File: config.mk
export PLATFORM = asap7
export DESIGN_NAME = hc04_exerciser
export DESIGN_NICKNAME = d
export VERILOG_FILES = /design/src/rtl/hc04_exerciser.sv
export SDC_FILE = /design/constraint.sdc
export NUM_CORES = 1
export LEC_CHECK = 0
export BUFFER_PORTS_ARGS = -buffer_cell BUFx4_ASAP7_75t_R
export CORE_ASPECT_RATIO = 1.25
export CORE_MARGIN = 0.5
export CORE_UTILIZATION = 56
export CORNER = WC
export DETAILED_ROUTE_END_ITERATION = 6
export PLACE_DENSITY = 0.88
export SLEW_MARGIN = 10
export SYNTH_ARGS = -nofsm -noshare
export SYNTH_HDL_FRONTEND = slang
export SYNTH_SLANG_ARGS = --single-unit
File: constraint.sdc
# times in ps, capacitances in fF
create_clock -name clk -period 1100 [get_ports clk]
set_input_delay 55 -clock clk [delete_from_list [all_inputs] [get_ports clk]]
set_output_delay 55 -clock clk [all_outputs]
set_load 2 [all_outputs]
File: src/rtl/hc04_exerciser.sv
// Clocked stimulus/response exerciser for a 74HC04 hex inverter: walks 8 patterns,
// samples the outputs after SETTLE_CYCLES and accumulates mismatch statistics.
module hc04_exerciser #(
  parameter int SETTLE_CYCLES = 2
) (
  input  logic       clk,
  input  logic       rst_n,
  input  logic       start,
  output logic [5:0] drv,
  input  logic [5:0] y,
  output logic       busy,
  output logic       done,
  output logic       pass,
  output logic [3:0] err_count,
  output logic [5:0] fail_mask
);

  typedef enum logic [1:0] {IDLE, RUN, DONE} state_t;

  state_t     state_q, state_d;
  logic [5:0] drv_q, drv_d;
  logic [2:0] step_q, step_d;
  logic [3:0] cnt_q, cnt_d;
  logic [3:0] err_q, err_d;
  logic [5:0] mask_q, mask_d;
  logic [5:0] mism;
  logic       cmp_edge;

  function automatic logic [5:0] pattern(input logic [2:0] s);
    case (s)
      3'd0:    pattern = 6'b000000;
      3'd7:    pattern = 6'b111111;
      default: pattern = 6'b000001 << (s - 3'd1);
    endcase
  endfunction

  // Case equality so an unknown output bit counts as a mismatch, not a silent pass.
  always_comb begin
    mism = '0;
    for (int i = 0; i < 6; i++)
      mism[i] = (y[i] === ~drv_q[i]) ? 1'b0 : 1'b1;
  end

  assign cmp_edge = (cnt_q == 4'(SETTLE_CYCLES - 1));

  always_ff @(posedge clk) begin
    if (!rst_n) begin
      state_q <= IDLE;
      drv_q   <= '0;
      step_q  <= '0;
      cnt_q   <= '0;
      err_q   <= '0;
      mask_q  <= '0;
    end else begin
      state_q <= state_d;
      drv_q   <= drv_d;
      step_q  <= step_d;
      cnt_q   <= cnt_d;
      err_q   <= err_d;
      mask_q  <= mask_d;
    end
  end

  always_comb begin
    state_d = state_q;
    drv_d   = drv_q;
    step_d  = step_q;
    cnt_d   = cnt_q;
    err_d   = err_q;
    mask_d  = mask_q;
    case (state_q)
      IDLE, DONE: begin
        drv_d = '0;
        if (start) begin
          state_d = RUN;
          drv_d   = pattern(3'd0);
          step_d  = '0;
          cnt_d   = '0;
          err_d   = '0;
          mask_d  = '0;
        end
      end
      RUN: begin
        cnt_d = cnt_q + 4'd1;
        if (cmp_edge) begin
          if (mism != 6'd0) err_d = err_q + 4'd1;
          mask_d = mask_q | mism;
          if (step_q != 3'd7) begin
            step_d = step_q + 3'd1;
            drv_d  = pattern(step_q + 3'd1);
            cnt_d  = '0;
          end else begin
            state_d = DONE;
            drv_d   = '0;
          end
        end
      end
      default: state_d = IDLE;
    endcase
  end

  always_comb begin
    busy      = (state_q == RUN);
    done      = (state_q == DONE);
    pass      = done && (err_q == 4'd0);
    drv       = drv_q;
    err_count = err_q;
    fail_mask = mask_q;
  end

endmodule

**Word level (Yosys, flattened, before mapping)**

Cells that the tools add are included.

- Register bits: 25
- Bits of input ports: 9

- Add/subtract/negate cells: 4
- Equal/unequal tests: 16
- Shift operators: 1
- Multiplexer cells: 28
- Bitwise gates (word level): 7
- Reductions and logical operators: 13

Operator list:

| cell | count |
|---|---|
| $pmux 6 s2 | 3 |
| $mux 6 | 4 |
| $mux 4 | 5 |
| $pmux 4 s2 | 2 |
| $mux 3 | 3 |
| $add 4x1->4 const B | 2 |
| $reduce_and 4->1 | 2 |
| $eqx 1x1->1 | 6 |
| $mux 1 | 6 |
| $mux 2 | 3 |
| $ne 2x1->1 const B | 3 |
| $not 1->1 | 6 |
| $or 6x6->6 | 1 |
| $pmux 3 s2 | 1 |
| $reduce_and 3->1 | 2 |
| $reduce_bool 6->1 | 1 |
| $shl 1x3->6 const A | 1 |
| $eq 4x1->1 const B | 1 |
| $logic_not 4->1 | 1 |
| $ne 2x2->1 const B | 2 |
| $pmux 2 s2 | 1 |
| $reduce_and 2->1 | 2 |
| $add 3x1->3 const B | 1 |
| $eq 3x3->1 const B | 1 |
| other kinds (9) | 9 |

**Depth between registers and ports, before layout**

Gate-level depths: netlist of the first run.

- Depth in word-level cells: 7
- Mapped depth: 7
- Mapped depth without buffers: 6

**Worst setup path after synthesis of the first run**

OpenSTA, ideal clock, no wires.

- Path type: flip-flop to flip-flop
- Start: reg cnt_q[2]
- End: reg err_q[3] (netlist: err_count[3])
- Arrival time: 388.7 ps
- Slack: 682.9 ps
- Stages on the path, launching flop included: 7
- Path buffers: 1
- Clock period less this slack: 417.1 ps
- Cells stage by stage: DFFHQNx1 -> NAND2x1 -> OR5x1 -> BUFx6f -> AOI22x1 -> AND5x1 -> OA21x2

- Cells in the longest elaborated chain, start to end: 3

RTL lines:

| item | RTL line | text |
|---|---|---|
| start, declared | 23 | `logic [3:0] cnt_q, cnt_d;` |
| start signal, assigned | 58 | `cnt_q <= cnt_d;` |
| $eq 4x1->1 | 44 | `assign cmp_edge = (cnt_q == 4'(SETTLE_CYCLES - 1));` |
| $ne 2x1->1 (no source line) | n/a |  |
| $reduce_and 4->1 (no source line) | n/a |  |
| end signal, assigned | 59 | `err_q <= err_d;` |
| end, declared | 24 | `logic [3:0] err_q, err_d;` |

No other way between the ends.
A chain may end at the register's enable or synchronous reset.

**Worst setup path after layout of the first run**

- Start: reg state_q[0]
- End: out busy

- Cells in the longest elaborated chain, start to end: 1

RTL lines:

| item | RTL line | text |
|---|---|---|
| start, declared | 20 | `state_t state_q, state_d;` |
| start signal, assigned | 55 | `state_q <= state_d;` |
| $eq 2x1->1 | 103 | `busy = (state_q == RUN);` |
| end, declared | 11 | `output logic busy,` |

No other way between the ends.

==> results of run 1 <==
==> synth_stat cells <==
library cell / instances
AND2x2: 5
AND3x1: 5
AND4x1: 6
AND4x2: 2
AND5x1: 3
AO21x1: 5
AO32x1: 2
AOI21x1: 4
AOI22x1: 1
BUFx2: 7
BUFx6f: 1
DFFHQNx1: 25
INVx1: 28
NAND2x1: 6
NOR2x1: 18
OA211x2: 2
OA21x2: 18
OAI21x1: 3
OR2x2: 2
OR3x1: 4
OR4x1: 1
OR5x1: 1
XNOR2x2: 9
XOR2x2: 1
==> through the flow <==
| step | instances | power [mW] | hold slack [ps] | utilization [%] |
|---|---|---|---|---|
| finish | 230 | 0.04139 | 28.18 | 69.40 |
| global route | 230 | 0.04229 | 26.13 | 69.40 |
| CTS | 230 | 0.04139 | 29.07 | 69.40 |
| detailed placement | 226 | 0.03071 | 97.31 | 68.14 |
| global placement | 226 | 0.03059 | 97.12 | 68.14 |
| floorplan | 159 | 0.02892 | 95.06 | - |
==> per-layer routing <==
metal | share of wire [%] | vias to the layer above | routed length [um] | track usage (%)
M7 | 0 | - | 0 | 0
M6 | 0 | 0 | 0 | 0
M5 | 2.7 | 0 | 9 | 2.775
M3 | 54 | 71 | 178 | 20.29
M1 | - | 567 | - | -
M4 | 8.2 | 14 | 27 | 1.815
M2 | 35 | 706 | 115 | 19.03
==> registers in the layout (all words and copies together), names as in the netlist <==
register and flops:
state_q 2, err_count 4, drv 6, cnt_q 4, step_q 3, fail_mask 6
==> worst max path at each step <==
stage	endpoint	depth (start not counted)
after floorplan	err_count[3]	6
after global placement	err_count[3]	5
after detailed placement	err_count[3]	5
after CTS	busy	4
after global routing	busy	4
final	busy	4
==> area by class of cell <==
cell class,count,area [um^2]
Multi-Input combinational cell,98,10.22
Fill cell,190,10.28
Sequential cell,25,7.290
Timing Repair Buffer,27,2.756
Tap cell,48,1.400
Clock buffer,4,0.4228
Inverter,28,1.225
==> power breakdown <==
part	leakage (nW)	internal [mW]	switching, mW
Sequential	64.3	0.0218	0.000551
Clock	7.07	0.00520	0.00636
Combinational	259	0.00341	0.00370
Total	330	0.0304	0.0106
==> critical path, delay by kind of cell (launching register included) <==
family	cells	cell delay [ps]
and+or+nand+nor	1	51
DFF	1	121
buffers and inverters	3	177
==> logic make-up (layout without fill, tap and decap cells) <==
family | count (synthesis) | count (layout) | share of synthesized area, %
DFF | 25 | 25 | 37.59
buffers and inverters | 36 | 59 | 9.699
AOI/OAI and AO/OA | 35 | 35 | 19.10
and+or+nand+nor | 53 | 53 | 25.34
xor gates and xnor gates | 10 | 10 | 8.271
==> out/qor.csv, run 1 <==
metric,value,unit
grt_max_degree,19,
critical-path-max-stage-delay,121,ps
min_to,step_q[0],
netlist_instances,159,
viasPerCell,5.904,
drtPass1Iterations,3,
cts.sinks,25,
cap_violations,0,
ir_drop,1.021,mV
critPathMostFrequentCell,INVx1,
synthTopCellsByArea,"DFFHQNx1 38%, OA21x2 9.5%, NOR2x1 8.1%",
routed_wl,330,um
htreeDepth,1,
grt-ovfl-total,0,
holdBufCountCts,0,
pre_cts_slack,656.6,ps
min_from,rst_n,
place_congestion,0.5011,
num_rows,24,
arrival,424,ps
synth_nets,168,
numPortBuffers,27,
vias,1358,
cts_root_buf,BUFx2,
io_pins,28,
cts_resized,0,
synth_cell_type_count,24,
rsz0062_at_grt,false,
avgSynthCellArea,0.1220,um^2
cts_tree,built,
status,finished clean,
clockBufferDepth,2,
worst_slew_margin_rel,56.97,%
grt_pass1_vias,1346,
leakage,330.0,nW
grt_pass1_wl,546,um
fp.dieH,7.579,um
reg2reg_depth,5,
clk_pin_slew,69,ps
r2r_start,cnt_q[2],
seq_area_frac_synth,37.59,%
min_period,478.9,ps
reg2reg_slack,651,ps
cts_buffers,3,
dp_hpwl,258.7,um
yosys_warnings,1,
crit_start,state_q[0],
synth_top_area_share,37.59,%
min_period_over_period,43.53,%
insertedDiodeCount,0,
final.setup.tns,0,ps
drt_iter0_markers,17,
clock_latency,76,ps
grt_usage,9.202,%
skew,9.408,ps
drive_above_1_share,38.46,%
fp.dieW,6.263,um
p_per_area,1776,mW/mm^2
crit_chain,"INVx1, NAND2x1, INVx1, BUFx4",
core,33.59,um^2
syn_to_final_growth,20.23,%
final_cell_mix,"28 x INVx1, 27 x BUFx4, 25 x DFFHQNx1",
crit_path_end_kind,output pin,
post-synth-top-area-cell,DFFHQNx1,
ys_seq_elements,25,
finalSetupViolations,0,
path_class,reg2out,
place_area,22.89,um^2
start_util,57.73,%
wire_per_inst,1.435,um
critPathSlowestCell,DFFHQNx1,
hold_violations,0,
cts_setup_buffers,0,
slew_violations,0,
startpoint_type,flop,
fmax,2.088,GHz
final_common_cell,INVx1,
die-area,47.47,um^2
crit_required,1045,ps
fin_area,23.31,um^2
synth_area,19.39,um^2
fin_ws,621.1,ps
worst_hold_path_type,in2reg,
fin_nets,192,
postRouteAntennaNets,0,
route.detailed.drc,0,
worstReg2RegEnd,err_count[3],
tightest_slew,137.7,ps
timing.hold.worst_path_depth,2,
critical_path_peak_fanout,13,
Power figures use the tool's default switching activity.
==> run 2: changes to the inputs <==
- ABC_AREA: not set -> 1
- CORE_UTILIZATION: 56 -> 51
- PLACE_DENSITY: 0.88 -> 0.84
- clock period: 1100 -> 410 ps (I/O delays scaled with it)
==> run 2 against run 1 <==
Effect of this change: clock skew is essentially flat; sequential power grew to 2.8 times the previous value; register-to-register slack worse by 620 ps; clock power increased to 3.8 times the previous value; cell count rose by 19%; synthesized cell count increased by 18%; first-iteration DRC count grew 18%; combinational power grew to 5.4 times the previous value; critical path type unchanged; critical endpoint unchanged; largest cell class unchanged.
==> out/qor.csv, run 2 <==
metric,value,unit
skew,9.386,ps
async_reset_ff_share,0,%
internal-power,0.1052,mW
p_per_area,5324,mW/mm^2
grt_pass1_vias,1485,
grt_pass1_wl,609,um
path_class,reg2out,
numPortBuffers,27,
final_common_cell,BUFx4,
syn_to_final_growth,22.56,%
startpoint_type,flop,
seq_area_frac_synth,32.24,%
synth_cell_type_count,27,
place_congestion,0.4824,
crit_chain,"INVx2, NOR2x2, BUFx2, BUFx4",
synth_top_area_share,32.24,%
status,finished clean,
avgSynthCellArea,0.1209,um^2
grt_max_degree,16,
min_period,389.6,ps
netlist_instances,187,
drt_iter0_markers,20,
worst_hold_path_type,in2reg,
clk_pin_slew,75,ps
crit_path_end_kind,output pin,
fmax,2.567,GHz
cts_root_buf,BUFx2,
drtPass1Iterations,3,
viasPerCell,5.708,
synthTopCellsByArea,"DFFHQNx1 32%, NOR2x1 7.4%, AO21x1 7.0%",
routed_wl,357,um
wire_per_inst,1.303,um
cts_tree,built,
cap_violations,0,
drive_above_1_share,39.55,%
place_area,26.75,um^2
grt-ovfl-total,0,
insertedDiodeCount,0,
worst_slew_margin_rel,63.82,%
power_frac_seq,43.3,%
fin_nets,230,
route.detailed.drc,0,
grt_usage,8.194,%
path_delay_family,buffers and inverters,
fp.dieH,8.444,um
num_rows,27,
synthMostInstantiatedCell,INVx1,
ir_drop,4.598,mV
arrival,369,ps
min_period_over_period,95.02,%
ys.flop_type,DFFHQNx1,
fp.dieW,6.955,um
critical_path_peak_fanout,9,
crit_buf_inv,3,
final.setup.tns,0,ps
clockBufferDepth,2,
swShare,28.46,%
vias,1564,
comb_power_share,27.1,%
critPathSlowestCell,DFFHQNx1,
reg2reg_slack,34,ps
p_clk_share,29.7,%
synth_area,22.61,um^2
finalSetupViolations,0,
leakage,358.9,nW
start_util,52.70,%
dp_hpwl,295.4,um
fin_area,27.72,um^2
final_cell_mix,"27 x BUFx4, 26 x INVx1, 24 x DFFHQNx1",
core,42.91,um^2
cts_buffers,3,
cts.sinks,25,
synth_nets,196,
tightest_slew,115.8,ps
hold_violations,0,
clock_latency,78,ps
synthTopCellsByCount,"26 x INVx1, 25 x DFFHQNx1, 19 x NOR2x1, 18 x AO21x1, 16 x AND2x2",
p_switching,0.04199,mW
die-area,58.73,um^2
post-synth-top-area-cell,DFFHQNx1,
yosys_warnings,1,
critical-path-max-stage-delay,118,ps
io_pins,28,
postRouteAntennaNets,0,
htreeDepth,1,
rsz0062_at_grt,false,
crit_required,390,ps
ys_seq_elements,25,
slew_violations,0,
==> run 2: cell types whose count changed in the layout (fill, tap and decap cells not counted), moves of 4 or more <==
cell | before | now
OA21x2 | 18 | 8
AO21x1 | 5 | 18
BUFx2 | 3 | 9
OAI21x1 | 3 | 8
NAND2x1 | 6 | 15
AND2x2 | 5 | 16
AOI21x1 | 4 | 11
AND4x1 | 6 | 1
INVx2 | 0 | 4
NAND3x1 | 0 | 5
XOR2x2 | 1 | 5
==> run 2: per-layer routing <==
metal  wire [um]  track usage (%)
M7             0                0
M6             0                0
M5            12            2.740
M4            22            1.557
M3           186            17.79
M2           135            17.47
==> run 2: metrics by stage <==
stage                     setup WS [ps]  hold WS [ps]  power [mW]  util [%]  std cells
after detailed placement          43.98         85.50      0.1056     62.35        266
after floorplan                   63.42         47.44     0.09662         -        187
after global routing              6.135         13.30      0.1514     64.59        274
after CTS                        0.8663         14.78      0.1474     64.05        271
final                             20.40         14.59      0.1476     64.59        274
after global placement            49.77         85.49      0.1053     62.35        266
==> run 2: worst reg2reg max path, delay by kind of cell (launching register included) <==
| family | cells | stage delay [ps] |
|---|---|---|
| AOI/OAI and AO/OA | 1 | 25 |
| buffers and inverters | 1 | 49 |
| DFF | 1 | 118 |
| and+or+nand+nor | 5 | 161 |
==> run 2: area by class of cell <==
type	instances	area, um^2
inverter	32	1.531
sequential	25	7.305
multi-input combinational	126	13.46
clock buffer	4	0.6561
tap	54	1.575
timing repair buffer	33	3.193
fill	232	15.19
==> run 2: power groups by stage <==
stage	clock, mW	combinational, mW	sequential (mW)
global route	0.0452	0.0421	0.0641
global placement	0	0.0391	0.0662
floorplan	0	0.0306	0.0660
CTS	0.0439	0.0396	0.0639
detailed placement	0	0.0393	0.0663
finish	0.0438	0.0400	0.0638
==> run 2: repair_timing <==
action                                  CTS  global route
endpoints found under the hold margin     8             0
gates resized for setup                   0             1
setup buffers                             0             3
hold buffers                              1             0
endpoints found under the setup margin    0             1
==> run 2: kinds of logic (layout without fill, tap and decap cells) <==
| family | count (synthesis) | after routing | synth area share [%] |
|---|---|---|---|
| compound gates | 47 | 47 | 21.79 |
| xor+xnor | 11 | 11 | 7.801 |
| buf+inv | 36 | 69 | 8.253 |
| flops | 25 | 25 | 32.24 |
| simple gates | 68 | 68 | 29.92 |
==> run 2: worst paths after layout <==
check / startpoint / to / depth (start not counted)
setup / recovery: state_q[1] / busy / 4
hold / removal: rst_n / drv[4] / 3
setup reg to reg: state_q[1] / err_count[0] / 7
hold reg to reg: fail_mask[1] / fail_mask[1] / 2
==> run 3: changes to the inputs <==
- GPL_TIMING_DRIVEN: not set -> 0
- SKIP_CTS_REPAIR_TIMING: not set -> 1
==> run 3 against run 2 <==
Effect of this change: die area unchanged; via count down 3.1%; clock-buffer cell count unchanged; flip-flop and latch count stayed put; sequential share of layout area increased by 0.41 points; power is 13% lower; combinational power shrank 2%; register-to-register slack got worse by 4 ps; clock skew shrank 2.6 ps; critical path type unchanged; critical endpoint unchanged.
==> out/qor.csv, run 3 (synthesis results as in run 2) <==
metric,value,unit
io_pins,28,
die-area,58.73,um^2
vias,1516,
ir_drop,2.751,mV
routed_wl,329,um
skew,6.756,ps
worst_hold_path_type,in2reg,
crit_required,390,ps
wl_m2,127,um
start_util,52.70,%
comb_power_share,30.8,%
m3WireLength,171,um
htreeDepth,1,
route.detailed.drc,0,
fp.dieH,8.444,um
drt_iter0_markers,22,
grt_pass1_vias,1464,
critPathSlowestCell,DFFHQNx1,
arrival,374,ps
finalSetupViolations,0,
insertedDiodeCount,0,
core,42.91,um^2
critical_path_peak_fanout,10,
fp.dieW,6.955,um
crit_chain,"NOR2x2, BUFx3, BUFx4",
p_switching,0.03973,mW
dp_hpwl,274,um
internal-power,0.08774,mW
p_per_area,4693,mW/mm^2
drtPass1Iterations,2,
fmax,2.535,GHz
grt_pass1_wl,570,um
min_period_over_period,96.21,%
final_common_cell,BUFx4,
cap_violations,0,
startpoint_type,flop,
postRouteAntennaNets,0,
grt_max_degree,14,
crit_path_end_kind,output pin,
clk_pin_slew,65,ps
clock_latency,73,ps
whs,7.380,ps
cts_tree,built,
place_congestion,0.4807,
final.setup.tns,0,ps
fin_area,27.24,um^2
clockBufferDepth,2,
multi_input_area,13.46,um^2
grt_usage,7.527,%
fin_nets,228,
power_frac_seq,50.0,%
seq_area,7.290,um^2
leakage,348.5,nW
hold_violations,0,
min_period,394.5,ps
grt-ovfl-total,0,
critical-path-max-stage-delay,137,ps
path_class,reg2out,
syn_to_final_growth,20.44,%
status,finished clean,
cts_buffers,3,
viasPerCell,5.574,
wire_per_inst,1.210,um
slew_violations,0,
rsz0062_at_grt,false,
num_rows,27,
cts_root_buf,BUFx2,
drive_above_1_share,38.53,%
worst_slew_margin_rel,62.26,%
fill_cells,249,
p_clk_share,19.2,%
swShare,31.08,%
place_area,26.94,um^2
numPortBuffers,27,
routed-wl-m4,18,um
cts.sinks,25,
tightest_slew,120.8,ps
final_cell_mix,"27 x BUFx4, 26 x INVx1, 25 x DFFHQNx1",
## run 3: changes by cell type in the layout (fill, tap and decap cells not counted), sizes merged
cell,before,now
BUF,37,35
## run 3: path summary, 6_finish.rpt
check	start	to	slack, ps	depth (start not counted)
min	rst_n	cnt_q[0]	7	3
min reg2reg	fail_mask[1]	fail_mask[1]	99	2
max	state_q[0]	busy	16	3
max reg2reg	state_q[0]	err_count[1]	30	7
## run 3: final cells by class
cell class	instances	share of cell area (%)
tap	54	5.782
timing repair buffer	27	10.12
clock buffer	4	1.071
inverter	32	5.621
multi-input combinational	126	49.41
sequential	25	26.77
buffer	4	1.231
## run 3: critical path: cells and delay by family (launching register included)
kind	cells	cell delay [ps]
buf+inv	2	104
flops	1	137
simple gates	1	55
## run 3: routing by layer
layer	share of wire (%)	global-route usage (%)	vias to the layer above
M5	3.6	2.968	0
M1	-	-	648
M3	52	16.16	64
M6	0	0	0
M2	39	15.55	784
M4	5.5	1.769	20
M7	0	0	-
## run 3: power groups by stage
stage | clock network [mW] | registers (mW) | logic [mW]
final | 0.0245 | 0.0639 | 0.0394
after global routing | 0.0264 | 0.0642 | 0.0414
after CTS | 0.0251 | 0.0640 | 0.0397
after detailed placement | 0 | 0.0663 | 0.0396
after global placement | 0 | 0.0662 | 0.0394
after floorplan | 0 | 0.0660 | 0.0306
## run 3: through the flow
| step | total power, mW | utilization, % | instances | setup WS, ps |
|---|---|---|---|---|
| floorplan | 0.09662 | - | 187 | 63.42 |
| global placement | 0.1057 | 62.79 | 268 | 36.89 |
| detailed placement | 0.1060 | 62.79 | 268 | 36.11 |
| CTS | 0.1287 | 63.47 | 272 | 17.46 |
| global route | 0.1320 | 63.47 | 272 | 4.936 |
| finish | 0.1278 | 63.47 | 272 | 15.54 |
